### src/rtl/render_pkg.sv
// Shared types and constants for the pixel renderer.
package render_pkg;

  localparam int unsigned ROW_W = 9;
  localparam int unsigned COL_W = 10;
  localparam int unsigned CMP_W = 11;

  typedef struct packed {
    logic [7:0] r;
    logic [7:0] g;
    logic [7:0] b;
  } rgb_t;

  localparam rgb_t COLOR_BLACK  = 24'h000000;
  localparam rgb_t COLOR_SKY    = 24'h70C5CE;
  localparam rgb_t COLOR_PIPE   = 24'h2E8B22;
  localparam rgb_t COLOR_BIRD   = 24'hFFD700;
  localparam rgb_t COLOR_GROUND = 24'hDED895;

  localparam logic [ROW_W-1:0] RST_BIRD_Y = 9'd240;
  localparam logic [COL_W-1:0] RST_PIPE_X = 10'd640;
  localparam logic [ROW_W-1:0] RST_GAP_Y  = 9'd200;
  localparam logic [ROW_W-1:0] GROUND_ROW = 9'd448;

  typedef struct packed {
    logic [ROW_W-1:0] bird_y;
    logic [COL_W-1:0] pipe_x;
    logic [ROW_W-1:0] gap_y;
  } pos_t;

  localparam pos_t RST_POS = '{bird_y: RST_BIRD_Y, pipe_x: RST_PIPE_X, gap_y: RST_GAP_Y};

  typedef enum logic {
    ST_IDLE    = 1'b0,
    ST_PENDING = 1'b1
  } upd_state_t;

  // Inclusive range test on zero-extended coordinates.
  function automatic logic in_span(input logic [CMP_W-1:0] v,
                                   input logic [CMP_W-1:0] lo,
                                   input logic [CMP_W-1:0] hi);
    return (v >= lo) && (v <= hi);
  endfunction

endpackage

### src/rtl/sync_delay.sv
// N-stage, W-bit shift register with synchronous active-low clear.
module sync_delay #(
  parameter int unsigned N = 2,
  parameter int unsigned W = 1
) (
  input  logic         clk,
  input  logic         clr_n,
  input  logic [W-1:0] d,
  output logic [W-1:0] q
);

  logic [W-1:0] stage_q [N];

  // Shift d through N registers; clear empties every stage.
  always_ff @(posedge clk) begin
    if (!clr_n) begin
      for (int i = 0; i < N; i++) stage_q[i] <= '0;
    end else begin
      stage_q[0] <= d;
      for (int i = 1; i < N; i++) stage_q[i] <= stage_q[i-1];
    end
  end

  assign q = stage_q[N-1];

endmodule

### src/rtl/pixel_render.sv
// Two-stage pixel renderer for a bird / pipe / ground scene.
// Positions are double-buffered and swap only at the VS falling edge.
// Build option: define GROUND_EN to paint rows 448..479 as ground.
module pixel_render
  import render_pkg::*;
#(
  parameter int unsigned BIRD_COL = 100,
  parameter int unsigned PIPE_W   = 48,
  parameter int unsigned GAP_H    = 120
) (
  input  logic             CLOCK_50,
  input  logic             reset_L,
  input  logic             HS,
  input  logic             VS,
  input  logic             blank,
  input  logic [ROW_W-1:0] row,
  input  logic [COL_W-1:0] col,
  input  logic             upd_valid,
  output logic             upd_ready,
  input  logic [ROW_W-1:0] bird_y,
  input  logic [COL_W-1:0] pipe_x,
  input  logic [ROW_W-1:0] gap_y,
  output logic [7:0]       VGA_R,
  output logic [7:0]       VGA_G,
  output logic [7:0]       VGA_B,
  output logic             VGA_HS,
  output logic             VGA_VS,
  output logic             VGA_BLANK_N,
  output logic             frame_done
);

  upd_state_t state_q, state_d;
  pos_t       active_q, active_d;
  pos_t       shadow_q, shadow_d;
  logic       vs_q;
  logic       boundary_c;

  // Registered VS; cleared so no boundary is seen until VS is sampled.
  always_ff @(posedge CLOCK_50) begin
    if (!reset_L) vs_q <= 1'b0;
    else          vs_q <= VS;
  end

  assign boundary_c = vs_q & ~VS;
  assign frame_done = boundary_c;

  // Update FSM state plus shadow/active position registers.
  always_ff @(posedge CLOCK_50) begin
    if (!reset_L) begin
      state_q  <= ST_IDLE;
      active_q <= RST_POS;
      shadow_q <= RST_POS;
    end else begin
      state_q  <= state_d;
      active_q <= active_d;
      shadow_q <= shadow_d;
    end
  end

  // Capture offered positions when idle; commit them at the next boundary.
  always_comb begin
    state_d   = state_q;
    active_d  = active_q;
    shadow_d  = shadow_q;
    upd_ready = 1'b0;
    case (state_q)
      ST_IDLE: begin
        upd_ready = 1'b1;
        if (upd_valid) begin
          shadow_d = '{bird_y: bird_y, pipe_x: pipe_x, gap_y: gap_y};
          state_d  = ST_PENDING;
        end
      end
      ST_PENDING: begin
        if (boundary_c) begin
          active_d = shadow_q;
          state_d  = ST_IDLE;
        end
      end
      default: state_d = ST_IDLE;
    endcase
  end

  logic [COL_W-1:0] bird_bot_c;
  logic [CMP_W-1:0] pipe_r_c;
  logic [COL_W-1:0] gap_bot_c;
  logic             bird_hit_c, pipe_hit_c, ground_hit_c;

  assign bird_bot_c = {1'b0, active_q.bird_y} + 10'd15;
  assign pipe_r_c   = {1'b0, active_q.pipe_x} + CMP_W'(PIPE_W - 1);
  assign gap_bot_c  = {1'b0, active_q.gap_y} + COL_W'(GAP_H - 1);

  assign bird_hit_c = in_span(CMP_W'(col), CMP_W'(BIRD_COL), CMP_W'(BIRD_COL + 15)) &&
                      in_span(CMP_W'(row), CMP_W'(active_q.bird_y), CMP_W'(bird_bot_c));

  assign pipe_hit_c = in_span(CMP_W'(col), CMP_W'(active_q.pipe_x), pipe_r_c) &&
                      !in_span(CMP_W'(row), CMP_W'(active_q.gap_y), CMP_W'(gap_bot_c));

`ifdef GROUND_EN
  assign ground_hit_c = (row >= GROUND_ROW);
`else
  assign ground_hit_c = 1'b0;
`endif

  logic bird_s1, pipe_s1, ground_s1, blank_s1;

  // Stage 1: hit flags, suppressed during blanking.
  always_ff @(posedge CLOCK_50) begin
    if (!reset_L) begin
      bird_s1   <= 1'b0;
      pipe_s1   <= 1'b0;
      ground_s1 <= 1'b0;
      blank_s1  <= 1'b1;
    end else begin
      bird_s1   <= bird_hit_c & ~blank;
      pipe_s1   <= pipe_hit_c & ~blank;
      ground_s1 <= ground_hit_c & ~blank;
      blank_s1  <= blank;
    end
  end

  rgb_t color_c, color_q;

  // Colour priority: bird over pipe over ground over sky; black when blanked.
  always_comb begin
    color_c = COLOR_SKY;
    if (blank_s1)       color_c = COLOR_BLACK;
    else if (bird_s1)   color_c = COLOR_BIRD;
    else if (pipe_s1)   color_c = COLOR_PIPE;
    else if (ground_s1) color_c = COLOR_GROUND;
  end

  // Stage 2: registered colour.
  always_ff @(posedge CLOCK_50) begin
    if (!reset_L) color_q <= COLOR_BLACK;
    else          color_q <= color_c;
  end

  assign VGA_R = color_q.r;
  assign VGA_G = color_q.g;
  assign VGA_B = color_q.b;

  // Timing is stored inverted so a cleared delay line reads HS=VS=1, BLANK_N=0.
  logic [2:0] sync_q;

  sync_delay #(
    .N(2),
    .W(3)
  ) u_sync_delay (
    .clk   (CLOCK_50),
    .clr_n (reset_L),
    .d     ({~HS, ~VS, ~blank}),
    .q     (sync_q)
  );

  assign VGA_HS      = ~sync_q[2];
  assign VGA_VS      = ~sync_q[1];
  assign VGA_BLANK_N = sync_q[0];

endmodule

### config.mk
export PLATFORM = asap7
export DESIGN_NAME = pixel_render
export DESIGN_NICKNAME = d
export VERILOG_FILES = /design/src/rtl/render_pkg.sv /design/src/rtl/sync_delay.sv /design/src/rtl/pixel_render.sv
export SDC_FILE = /design/constraint.sdc
export NUM_CORES = 1
export LEC_CHECK = 0
export ABC_CLOCK_PERIOD_IN_PS = 209
export BUFFER_PORTS_ARGS = -buffer_cell BUFx2_ASAP7_75t_R
export CORE_ASPECT_RATIO = 1.25
export CORE_MARGIN = 1
export CORE_UTILIZATION = 45
export CORNER = BC
export DETAILED_ROUTE_END_ITERATION = 8
export PLACE_DENSITY_LB_ADDON = 0.15
export SYNTH_ARGS = -nofsm -noshare
export SYNTH_HDL_FRONTEND = slang
export SYNTH_SLANG_ARGS = --single-unit
### constraint.sdc
# times in ps, capacitances in fF
create_clock -name CLOCK_50 -period 209 [get_ports CLOCK_50]
set_input_delay 41.8 -clock CLOCK_50 [delete_from_list [all_inputs] [get_ports CLOCK_50]]
set_output_delay 41.8 -clock CLOCK_50 [all_outputs]
set_load 0.5 [all_outputs]
### asap7_excerpts/config.mk
# From asap7/config.mk (excerpt)
# A value set with ?= is a default, which the design's own settings replace.
export DONT_USE_CELLS          = *x1p*_ASAP7* *xp*_ASAP7*
export DONT_USE_CELLS          += SDF* ICG*
export MIN_ROUTING_LAYER       ?= M2
export MIN_CLK_ROUTING_LAYER   ?= M4
export MAX_ROUTING_LAYER       ?= M7
### asap7_excerpts/tech.lef
# From asap7/lef/asap7_tech_1x_201209.lef (excerpt)
LAYER M1
  TYPE ROUTING ;
  DIRECTION VERTICAL ;
  PITCH 0.036 ;
  WIDTH 0.018 ;
END M1
LAYER M2
  TYPE ROUTING ;
  DIRECTION HORIZONTAL ;
  WIDTH 0.018 ;
  PITCH 0.045 0.036 ;
END M2
LAYER M3
  TYPE ROUTING ;
  DIRECTION VERTICAL ;
  PITCH 0.036 ;
  WIDTH 0.018 ;
END M3
LAYER M4
  TYPE ROUTING ;
  DIRECTION HORIZONTAL ;
  PITCH 0.048 ;
  WIDTH 0.024 ;
END M4
LAYER M5
  TYPE ROUTING ;
  DIRECTION VERTICAL ;
  PITCH 0.048 ;
  WIDTH 0.024 ;
END M5
LAYER M6
  TYPE ROUTING ;
  DIRECTION HORIZONTAL ;
  PITCH 0.064 ;
  WIDTH 0.032 ;
END M6
LAYER M7
  TYPE ROUTING ;
  DIRECTION VERTICAL ;
  PITCH 0.064 ;
  WIDTH 0.032 ;
  TYPE ROUTING ;
  DIRECTION VERTICAL ;
END M7
# From asap7/lef/asap7sc7p5t_28_R_1x_220121a.lef (excerpt)
SITE asap7sc7p5t
  CLASS CORE ;
  SIZE 0.054 BY 0.270 ;
END asap7sc7p5t
### asap7_excerpts/setRC.tcl
# From asap7/setRC.tcl (excerpt)
# kohm/um and fF/um, for estimates until the routed wires are extracted.
set_layer_rc -layer M2 -resistance 4.62311E-02 -capacitance 1.84542E-01
set_layer_rc -layer M3 -resistance 3.63251E-02 -capacitance 1.53955E-01
set_layer_rc -layer M4 -resistance 2.03083E-02 -capacitance 1.89434E-01
set_layer_rc -layer M5 -resistance 1.93005E-02 -capacitance 1.71593E-01
set_layer_rc -layer M6 -resistance 1.18619E-02 -capacitance 1.76146E-01
set_layer_rc -layer M7 -resistance 1.25311E-02 -capacitance 1.47030E-01
set_wire_rc -signal -resistance 3.23151E-02 -capacitance 1.73323E-01
set_wire_rc -clock -resistance 5.13971E-02 -capacitance 1.44549E-01
### asap7_excerpts/cells.lib
/* An excerpt, not the whole library; the values are those that the flow read. It holds, for a
   selection of cell families, the type with the most instances after synthesis of run 1. Some cells
   of the worst setup path after layout of run 1 are included. Delay tables are given for some arcs
   of that path. The other tables are samples, cut to their first index points. All files have the
   units and conditions of the first. Other cells, attributes and tables are omitted. */
/* asap7/lib/NLDM/asap7sc7p5t_INVBUF_RVT_FF_nldm_220122.lib.gz */
library (asap7sc7p5t_INVBUF_RVT_FF_nldm_211120) {
  delay_model : table_lookup;
  capacitive_load_unit (1,ff);
  leakage_power_unit : "1pW";
  time_unit : "1ps";
  voltage_unit : "1V";
  nom_temperature : 0;
  nom_voltage : 0.77;
  operating_conditions (PVT_0P77V_0C) {
    process : 1;
    temperature : 0;
    voltage : 0.77;
  }
  lu_table_template (delay_template_7x7_x1) {
    variable_1 : input_net_transition;
    variable_2 : total_output_net_capacitance;
  }
  cell (BUFx2_ASAP7_75t_R) {
    area : 0.0729;
    leakage_power () {
      value : 86.9786;
    }
    pin (Y) {
      direction : output;
      function : "A";
      max_capacitance : 92.16;
    }
    pin (A) {
      direction : input;
      capacitance : 0.577042;
      rise_capacitance : 0.577042;
      fall_capacitance : 0.576706;
    }
  }
  cell (BUFx3_ASAP7_75t_R) {
    area : 0.08748;
    pin (Y) {
      direction : output;
      function : "A";
      max_capacitance : 92.16;
      timing () {
        related_pin : "A";
        timing_sense : positive_unate;
        timing_type : combinational;
        cell_fall (delay_template_7x7_x1) {
          index_1 ("5, 10, 20, 40, 80, 160, 320");
          index_2 ("1.44, 2.88, 5.76, 11.52, 23.04, 46.08, 92.16");
          values ( \
            "12.1753, 13.7857, 16.5021, 21.2998, 30.376, 48.2728, 83.9723", \
            "13.7892, 15.4008, 18.1104, 22.91, 31.9999, 49.9048, 85.5989", \
            "16.8735, 18.4813, 21.196, 26.0084, 35.091, 52.977, 88.6855", \
            "21.4569, 23.1935, 26.0286, 30.9357, 40.0614, 57.9568, 93.6266", \
            "27.9178, 29.7985, 32.795, 37.8172, 47.0131, 64.9496, 100.498", \
            "36.7644, 38.8452, 42.1467, 47.4446, 56.6964, 74.5096, 110.114", \
            "49.6091, 51.953, 55.6697, 61.3955, 71.0156, 88.8578, 124.479" \
          );
        }
      }
    }
    pin (A) {
      direction : input;
      capacitance : 0.693513;
      rise_capacitance : 0.693366;
      fall_capacitance : 0.693513;
    }
  }
  cell (INVx1_ASAP7_75t_R) {
    area : 0.04374;
    leakage_power () {
      value : 32.6162;
    }
    pin (Y) {
      direction : output;
      function : "!A";
      max_capacitance : 46.08;
    }
    pin (A) {
      direction : input;
      capacitance : 0.683716;
      rise_capacitance : 0.683678;
      fall_capacitance : 0.683716;
    }
  }
}
/* asap7/lib/NLDM/asap7sc7p5t_SIMPLE_RVT_FF_nldm_211120.lib.gz */
library (asap7sc7p5t_SIMPLE_RVT_FF_nldm_250407) {
  lu_table_template (delay_template_7x7) {
    variable_1 : input_net_transition;
    variable_2 : total_output_net_capacitance;
  }
  power_lut_template (power_template_7x7) {
    variable_1 : input_transition_time;
    variable_2 : total_output_net_capacitance;
  }
  cell (NAND2x1_ASAP7_75t_R) {
    area : 0.08748;
    cell_leakage_power : 73.0228;
    leakage_power () {
      value : 73.0228;
    }
    pin (Y) {
      direction : output;
      function : "(!A) + (!B)";
      max_capacitance : 46.08;
      internal_power () {
        related_pin : "B";
        rise_power (power_template_7x7) {
          index_1 ("5, 10, 20");
          index_2 ("0.72, 1.44");
          values ( \
            "0.258992, 0.283162", \
            "0.236216, 0.257186", \
            "0.228164, 0.240709" \
          );
        }
      }
    }
    pin (A) {
      direction : input;
      capacitance : 1.07898;
      rise_capacitance : 1.07898;
      fall_capacitance : 1.04531;
    }
    pin (B) {
      direction : input;
      capacitance : 1.08055;
      rise_capacitance : 1.07894;
      fall_capacitance : 1.08055;
    }
  }
  cell (OR4x1_ASAP7_75t_R) {
    area : 0.10206;
    pin (Y) {
      direction : output;
      function : "(A) + (B) + (C) + (D)";
      max_capacitance : 46.08;
      timing () {
        related_pin : "B";
        timing_sense : positive_unate;
        timing_type : combinational;
        cell_fall (delay_template_7x7) {
          index_1 ("5, 10, 20, 40, 80, 160, 320");
          index_2 ("0.72, 1.44, 2.88, 5.76, 11.52, 23.04, 46.08");
          values ( \
            "23.7375, 26.6206, 31.3224, 39.2383, 53.3601, 80.29, 133.599", \
            "24.6858, 27.5613, 32.2623, 40.1823, 54.3012, 81.2437, 134.549", \
            "26.8262, 29.6945, 34.3977, 42.3257, 56.4516, 83.3903, 136.705", \
            "30.6761, 33.656, 38.4304, 46.4657, 60.6175, 87.5741, 140.866", \
            "36.7553, 39.7957, 44.6894, 52.8877, 67.3359, 94.4555, 147.783", \
            "47.0093, 50.2154, 55.2873, 63.6032, 78.1147, 105.36, 159.013", \
            "63.9752, 67.4709, 72.9623, 81.5975, 96.3486, 123.581, 177.147" \
          );
        }
      }
    }
    pin (A) {
      direction : input;
      capacitance : 0.65693;
      rise_capacitance : 0.65693;
      fall_capacitance : 0.65538;
    }
    pin (B) {
      direction : input;
      capacitance : 0.613645;
      rise_capacitance : 0.602144;
      fall_capacitance : 0.613645;
    }
    pin (C) {
      direction : input;
      capacitance : 0.612334;
      rise_capacitance : 0.599666;
      fall_capacitance : 0.612334;
    }
    pin (D) {
      direction : input;
      capacitance : 0.630443;
      rise_capacitance : 0.61667;
      fall_capacitance : 0.630443;
    }
  }
}
/* asap7/lib/NLDM/asap7sc7p5t_SEQ_RVT_FF_nldm_220123.lib */
library (asap7sc7p5t_SEQ_RVT_FF_nldm_220123) {
  power_lut_template (passive_power_template_7x1) {
    variable_1 : input_transition_time;
  }
  cell (DFFHQNx1_ASAP7_75t_R) {
    area : 0.2916;
    leakage_power () {
      value : 150.698;
    }
    pin (QN) {
      direction : output;
      function : "IQN";
      max_capacitance : 46.08;
    }
    pin (CLK) {
      direction : input;
      capacitance : 0.52201;
      rise_capacitance : 0.517449;
      fall_capacitance : 0.52201;
      internal_power () {
        when : "(!D * !QN)";
        fall_power (passive_power_template_7x1) {
          index_1 ("5, 10");
          values ( \
            "0.729938, 0.724046" \
          );
        }
      }
    }
    pin (D) {
      direction : input;
      capacitance : 0.62135;
      rise_capacitance : 0.62135;
      fall_capacitance : 0.619256;
    }
    ff (IQN,IQNN) {
      clocked_on : "CLK";
      next_state : "!D";
    }
  }
}
Cells and area after synthesis of run 1, for the excerpt's cell types
Cells by type
  DFFHQNx1: number 74, area of all instances 21.578 µm²
  NAND2x1: number 70, area of all instances 6.124 µm²
  INVx1: number 58, area of all instances 2.537 µm²
  BUFx2: number 57, area of all instances 4.155 µm²
  OR4x1: number 7, area of all instances 0.714 µm²
  BUFx3: number 5, area of all instances 0.437 µm²
  types not in the excerpt (35): number 306, area of all instances 34.059 µm²
  total: number 577, area of all instances 69.605 µm²

Cell delays on the worst setup path of the routed design of run 1
Extracted parasitics: loads include the wires, and delays are computed at the effective capacitance, not at the whole load.
Launch
  path type: register to register
  launch clock arrival: 47.2 ps
Arcs
  DFFHQNx1: timing arc CLK to QN, edge in and out rise to fall, wire delay to the input 0.0 ps, input slew 19.5 ps, load 2.82 fF, cell delay 45.3 ps
  AO31x2: timing arc A3 to Y, edge in and out fall to fall, wire delay to the input 0.3 ps, input slew 24.7 ps, load 3.78 fF, cell delay 22.3 ps
  BUFx3: timing arc A to Y, edge in and out fall to fall, wire delay to the input 0.7 ps, input slew 13.6 ps, load 1.83 fF, cell delay 15.3 ps
  AO21x1: timing arc A1 to Y, edge in and out fall to fall, wire delay to the input 0.1 ps, input slew 6.6 ps, load 1.28 fF, cell delay 16.4 ps
  OA22x2: timing arc A1 to Y, edge in and out fall to fall, wire delay to the input 0.1 ps, input slew 9.9 ps, load 2.03 fF, cell delay 19.7 ps
  OR4x1: timing arc B to Y, edge in and out fall to fall, wire delay to the input 0.2 ps, input slew 10.4 ps, load 0.73 fF, cell delay 24.8 ps
  INVx1: timing arc A to Y, edge in and out fall to rise, wire delay to the input 0.0 ps, input slew 9.8 ps, load 1.47 fF, cell delay 8.7 ps
  OR2x2: timing arc B to Y, edge in and out rise to rise, wire delay to the input 0.1 ps, input slew 11.4 ps, load 0.71 fF, cell delay 14.2 ps
  AO32x1: timing arc A1 to Y, edge in and out rise to rise, wire delay to the input 0.1 ps, input slew 5.8 ps, load 1.24 fF, cell delay 18.5 ps
  AND4x2: timing arc A to Y, edge in and out rise to rise, wire delay to the input 0.2 ps, input slew 12.9 ps, load 0.65 fF, cell delay 24.0 ps
End of the path
  data arrival time: 258.2 ps
  data required time: 247.9 ps
  slack: -10.3 ps

==> impl_metrics.py, run 1 <==
metrics = {
    "yosys": {
        "yosysMostFrequentCell": "DFFHQNx1",
        "yosys.area.top_type": "DFFHQNx1",
        "synthXorXnorAreaFrac_pct": 6.24,
        "postSynthAreaPerCell_sq_um": 0.121,
        "seq_area_frac_synth_pct": 31.0,
        "synth-seq-cells": 74,
        "synth_common_cells": "DFFHQNx1, NAND2x1, INVx1",
        "synth_comb_area_leader": "simple AND/OR/NAND/NOR gates",
        "synth_compound_area_share_pct": 24.0,
        "yosysTopAreaCellShare_pct": 31.0,
        "async_reset_ff_share_pct": 0,
        "synth.cell_area_sq_um": 69.6,
        "ys_types": 41,
        "yosys.area_share.simple_pct": 24.3,
        "ys.flop_type": "DFFHQNx1",
        "yosysWarnings": 1,
        "synth_area_leaders": "DFFHQNx1, NAND2x1, OA211x2",
        "synth-adder-area-share_pct": 3.20,
        "synthesis.instances": 577,
    },
    "power_and_ir_drop": {
        "p_int_uw": 1030,
        "combPwrFrac_pct": 21.8,
        "ir_worst_vdd_uv": 6370,
        "swShare_pct": 25.1,
        "p_sw_uw": 347,
        "leakagePower_uw": 0.0600,
        "seqPwrFrac_pct": 41.9,
        "clkPwrFrac_pct": 36.3,
        "power_density_mw_per_mm2": 16600,
    },
    "global_routing": {
        "grt_usage_pct": 7.76,
        "grt_pass1_wl_mm": 2.17,
        "grt_start_max_net_pins": 66,
        "grt.overflow.total": 0,
        "grt_pass1_vias": 4853,
    },
    "clocking": {
        "cts.sinks": 74,
        "cts.clk_slew.worst_paths_ps": 20,
        "htree_levels": 3,
        "numCtsBuffers": 9,
        "clockBufferDepth": 2,
        "root_buffer": "BUFx4",
        "clkLatencyLatePin_ps": 47,
        "hold_buffers": 0,
        "cts_tree": "built",
    },
    "timing": {
        "finalClockSkew_ps": 3.02,
        "period_needed_ps": 219,
        "finalSetupTns_ps": -11.4,
        "fin_ws_ps": -10.3,
        "tightest_slew_ps": 114,
        "slew_headroom_pct": 64.5,
        "rsz0062_at_grt": "true",
        "whs_ps": 7.75,
        "finalCritPeriodShare_pct": 105,
        "hold_viol": 0,
        "fmax_mhz": 4560,
        "finalSetupViolations": 2,
        "drv_slew": 0,
    },
    "die": {
        "start_util_pct": 45.7,
        "coreArea_sq_um": 152,
        "die_h_microns": 15.9,
        "die_w_microns": 13.1,
        "rows": 51,
        "dieArea_sq_um": 209,
        "ios": 82,
    },
    "detailed_routing": {
        "wl_per_cell_microns": 1.68,
        "wl_mm": 1.32,
        "ant_nets": 0,
        "drt-initial-drc-count": 119,
        "via_per_inst": 6.54,
        "dr_wl_m4_microns": 92,
        "wl_m2_microns": 558,
        "wl_m3_microns": 627,
        "vias": 5143,
        "firstDrtPassIters": 2,
        "drt_drc_violations_left": 0,
    },
    "job": {
        "cap_violations": 0,
    },
    "layout": {
        "utilization_pct": 54.5,
        "area_delta_synth_final_pct": 19.5,
        "final_cells": 786,
        "drive_gt1_share_pct": 48.8,
        "fin_nets": 733,
        "n_antenna_cell": 0,
    },
    "critical_path": {
        "end_kind": "flop",
        "start_kind": "flop",
        "critPathArrivalTime_ps": 258,
        "crit_type": "flop to flop",
        "worstPathRequired_ps": 248,
        "worstPathMaxFanout": 4,
    },
    "placement": {
        "port_buffers": 78,
        "placed_cells": 765,
        "gp_congestion": 0.592,
        "dpl.hpwl_mm": 1.03,
    },
    "hold_path": {
        "holdCritPathClass": "primary input to flop",
    },
    "run_status": {
        "violations": "setup timing",
        "status": "complete, but fails checks",
    },
}
[metrics by stage]
stage | setup slack [ps] | area, sq um | total power [uW]
5_1_grt | -15.9 | 83.1 | 1420
2_1_floorplan | -21.1 | 70.1 | 829
4_1_cts | -10.5 | 82.8 | 1380
3_3_place_gp | -17.5 | 80.1 | 891
3_5_place_dp | -20.3 | 80.1 | 894
6_report | -10.3 | 83.1 | 1380
[worst paths after layout]
| check | startpoint | slack, ps | depth (start not counted) | end |
|---|---|---|---|---|
| max | active_q[1] | -10 | 9 | pipe_s1 |
| min | HS | 8 | 3 | u_sync_delay.stage_q[0][2] |
| max reg2reg | active_q[1] | -10 | 9 | pipe_s1 |
| min reg2reg | bird_s1 | 40 | 1 | VGA_R[0] |
[critical path, cell delays in order (launching register included)]
cell and delay, ps:
DFFHQNx1 45, AO31x2 22, BUFx3 15, AO21x1 16
OA22x2 20, OR4x1 25, INVx1 9, OR2x2 14
AO32x1 19, AND4x2 24
[cells by family (layout without fill, tap and decap cells)]
logic type	after synthesis	count (layout)
fa+ha+maj	17	17
compound gates	147	147
other cells	1	3
xor+xnor	27	27
flops	74	74
buf+inv	125	230
simple gates	186	186
[final cells by class]
cell class / instances / area, sq um
clock buffer: 14 / 2.33
tap: 102 / 2.97
inverter: 58 / 2.54
sequential: 74 / 21.6
multi-input combinational: 377 / 40.4
tie: 3 / 0.131
fill: 836 / 69.3
clock inverter: 1 / 0.102
timing repair buffer: 157 / 13.1
[flip-flops by register name, summed over array words and instances (netlist names)]
register,count
state_q,1
u_sync_delay.stage_q,6
VGA_B,3
VGA_R,4
shadow_q,28
pipe_s1,1
bird_s1,1
blank_s1,1
vs_q,1
active_q,28
[metal layers]
metal / GRT usage [%] / vias to the layer above / share of wire, %
M7: 0 / - / 0
M6: 0 / 0 / 0
M5: 2.00 / 0 / 3.2
M4: 2.41 / 43 / 7.0
M3: 15.4 / 234 / 47
M2: 17.9 / 2714 / 42
M1: - / 2152 / -
[timing repair]
item | in CTS | in global routing
endpoints found under the setup margin | 2 | 2
gates resized for setup | 2 | 1
cloned | 0 | 0
pin swaps | 6 | 4
setup buffers | 3 | 3
[placed cells by master (no fill, tap or decap), types with 15 or more instances in the layout]
cell and n:
BUFx2 79, DFFHQNx1 72, BUFx3 71, NAND2x1 70, INVx1 58, OA211x2 48, AO21x1 37, NOR2x1 28
AND2x2 26, OA21x2 17, MAJx2 17, AND3x1 15, XNOR2x2 15
[power groups by stage]
stage | Sequential, uW | Clock (uW) | Combinational (uW)
6_report | 578 | 500 | 301
2_1_floorplan | 596 | 0 | 234
3_5_place_dp | 598 | 0 | 296
3_3_place_gp | 598 | 0 | 293
4_1_cts | 578 | 507 | 298
5_1_grt | 579 | 523 | 314
No activity file was read; power rests on OpenSTA's default activity.
==> run 2, diff against run 1 <==
ABC_CLOCK_PERIOD_IN_PS = 200   (was 209)
CORE_ASPECT_RATIO = unset   (was 1.25)
clock period = 200 ps   (was 209 ps; I/O delays follow)
==> run 2 against run 1 <==
  * The flow still finishes with violations (setup timing)
  * Via count is 1.1% higher
  * Total power rose by 3.7%
  * Hold slack worse by 2.5 ps
  * Critical endpoint unchanged
  * Largest cell class unchanged
  * Largest power group unchanged
==> impl_metrics.py, run 2 (synthesis gave the netlist of run 1 again) <==
metrics = {
    "critical_path": {
        "reg2reg_depth": 9,
        "critPathTopFamily": "compound AO/OA/AOI/OAI gates",
        "critPathArrivalTime_ps": 256,
        "end_kind": "flop",
        "crit_cells": 9,
        "crit_path_top_delay_cell": "DFFHQNx1",
        "worstPathMaxFanout": 6,
        "crit_type": "flop to flop",
        "crit_path_cell_trace": "BUFx3 -> OA22x2 -> AO221x1 -> AO22x1 -> AO21x1 -> MAJx2 -> NAND2x1 -> AO32x1 -> AND4x2",
        "worstPathBufferInverterCount": 1,
        "start_kind": "flop",
        "max_stage_delay_ps": 42,
        "worstPathRequired_ps": 240,
    },
    "job": {
        "cap_violations": 0,
    },
    "layout": {
        "area_delta_synth_final_pct": 20.2,
        "largest_registers": "active_q x28, shadow_q x28, u_sync_delay.stage_q x6",
        "final_common_cell": "BUFx2",
        "n_antenna_cell": 0,
        "utilization_pct": 55.7,
        "final_cell_mix": "BUFx2, BUFx3, DFFHQNx1",
        "finalInstanceArea_sq_um": 83.7,
        "drive_gt1_share_pct": 49.7,
        "fin_nets": 740,
    },
    "detailed_routing": {
        "firstDrtPassIters": 4,
        "wl_mm": 1.32,
        "wl_per_cell_microns": 1.68,
        "drt-initial-drc-count": 116,
        "via_per_inst": 6.65,
        "vias": 5202,
        "ant_nets": 0,
        "drt_drc_violations_left": 0,
    },
    "global_routing": {
        "grt_usage_pct": 7.84,
        "grt_pass1_wl_mm": 2.17,
        "grt_start_max_net_pins": 66,
        "grt_pass1_vias": 4872,
        "grt.overflow.total": 0,
    },
    "power_and_ir_drop": {
        "ir_worst_vdd_uv": 6500,
        "leakagePower_uw": 0.0604,
        "power_density_mw_per_mm2": 17100,
    },
    "die": {
        "ios": 82,
        "die_w_microns": 14.4,
        "rows": 45,
        "die_h_microns": 14.4,
        "start_util_pct": 46.3,
        "coreArea_sq_um": 150,
        "dieArea_sq_um": 208,
    },
    "timing": {
        "finalSetupViolations": 2,
        "whs_ps": 5.25,
        "rsz0062_at_grt": "true",
        "finalCritPeriodShare_pct": 108,
        "hold_viol": 0,
        "fin_ws_ps": -15.9,
        "drv_slew": 0,
        "tightest_slew_ps": 133,
        "fmax_mhz": 4630,
        "slew_headroom_pct": 58.5,
        "period_needed_ps": 216,
        "finalClockSkew_ps": 2.97,
    },
    "run_status": {
        "violations": "setup timing",
        "status": "complete, but fails checks",
    },
    "placement": {
        "dpl.hpwl_mm": 1.02,
        "place_ws_ps": -25.1,
        "port_buffers": 78,
        "dpl_cell_area_sq_um": 80.5,
        "gp_congestion": 0.535,
    },
    "clocking": {
        "clockBufferDepth": 2,
        "htree_levels": 3,
        "root_buffer": "BUFx4",
        "numCtsBuffers": 9,
        "hold_buffers": 0,
        "cts.sinks": 74,
        "cts.clk_slew.worst_paths_ps": 19,
        "clkLatencyLatePin_ps": 48,
        "cts_tree": "built",
    },
    "hold_path": {
        "hold_depth": 3,
        "holdCritPathClass": "primary input to flop",
    },
}
==> run 2: metrics by stage <==
stage	total power [uW]	TNS, ps	instances
2_1_floorplan	867	-45.7	579
3_3_place_gp	936	-45.4	760
3_5_place_dp	939	-48.3	760
4_1_cts	1440	-26.5	781
5_1_grt	1470	-35.9	782
6_report	1430	-24.4	782
==> run 2: path summary, 6_finish.rpt <==
kind	start	endpoint	slack [ps]
max	active_q[1]	pipe_s1	-16
min reg2reg	blank_s1	VGA_B[1]	40
min	HS	u_sync_delay.stage_q[0][2]	5
max reg2reg	active_q[1]	pipe_s1	-16
==> run 2: metal layers <==
layer / vias to the layer above / track usage [%] / wire length (microns)
M1: 2167 / - / -
M2: 2751 / 19.4 / 611
M3: 247 / 13.6 / 543
M4: 37 / 2.85 / 119
M5: 0 / 2.81 / 41
M6: 0 / 0 / 0
M7: - / 0 / 0
==> run 2: worst register-to-register path, stage delays in order (launching register included) <==
cell      delay (ps)
DFFHQNx1          42
BUFx3             20
OA22x2            20
AO221x1           21
AO22x1            19
AO21x1            16
MAJx2             20
NAND2x1            7
AO32x1            19
AND4x2            24
==> run 2: final cells by class <==
type | instances | area [sq um]
clock buffer | 13 | 2.10
clock inverter | 3 | 0.467
fill | 809 | 66.6
inverter | 58 | 2.54
multi-input combinational | 377 | 40.4
sequential | 74 | 21.6
tap | 90 | 2.62
tie | 3 | 0.131
timing repair buffer | 164 | 13.9
==> run 2: timing repair <==
action	4_1_cts	5_1_grt
setup buffers	5	1
endpoints found under the setup margin	2	2
gates resized for setup	3	1
pin swaps	19	6
==> run 2: where the power goes <==
part | leakage, uW | switching, uW | total, uW | internal (uW)
clock network | 0.00206 | 217 | 507 | 290
logic | 0.0468 | 139 | 319 | 180
registers | 0.0115 | 19.1 | 604 | 585
total | 0.0604 | 375 | 1430 | 1050
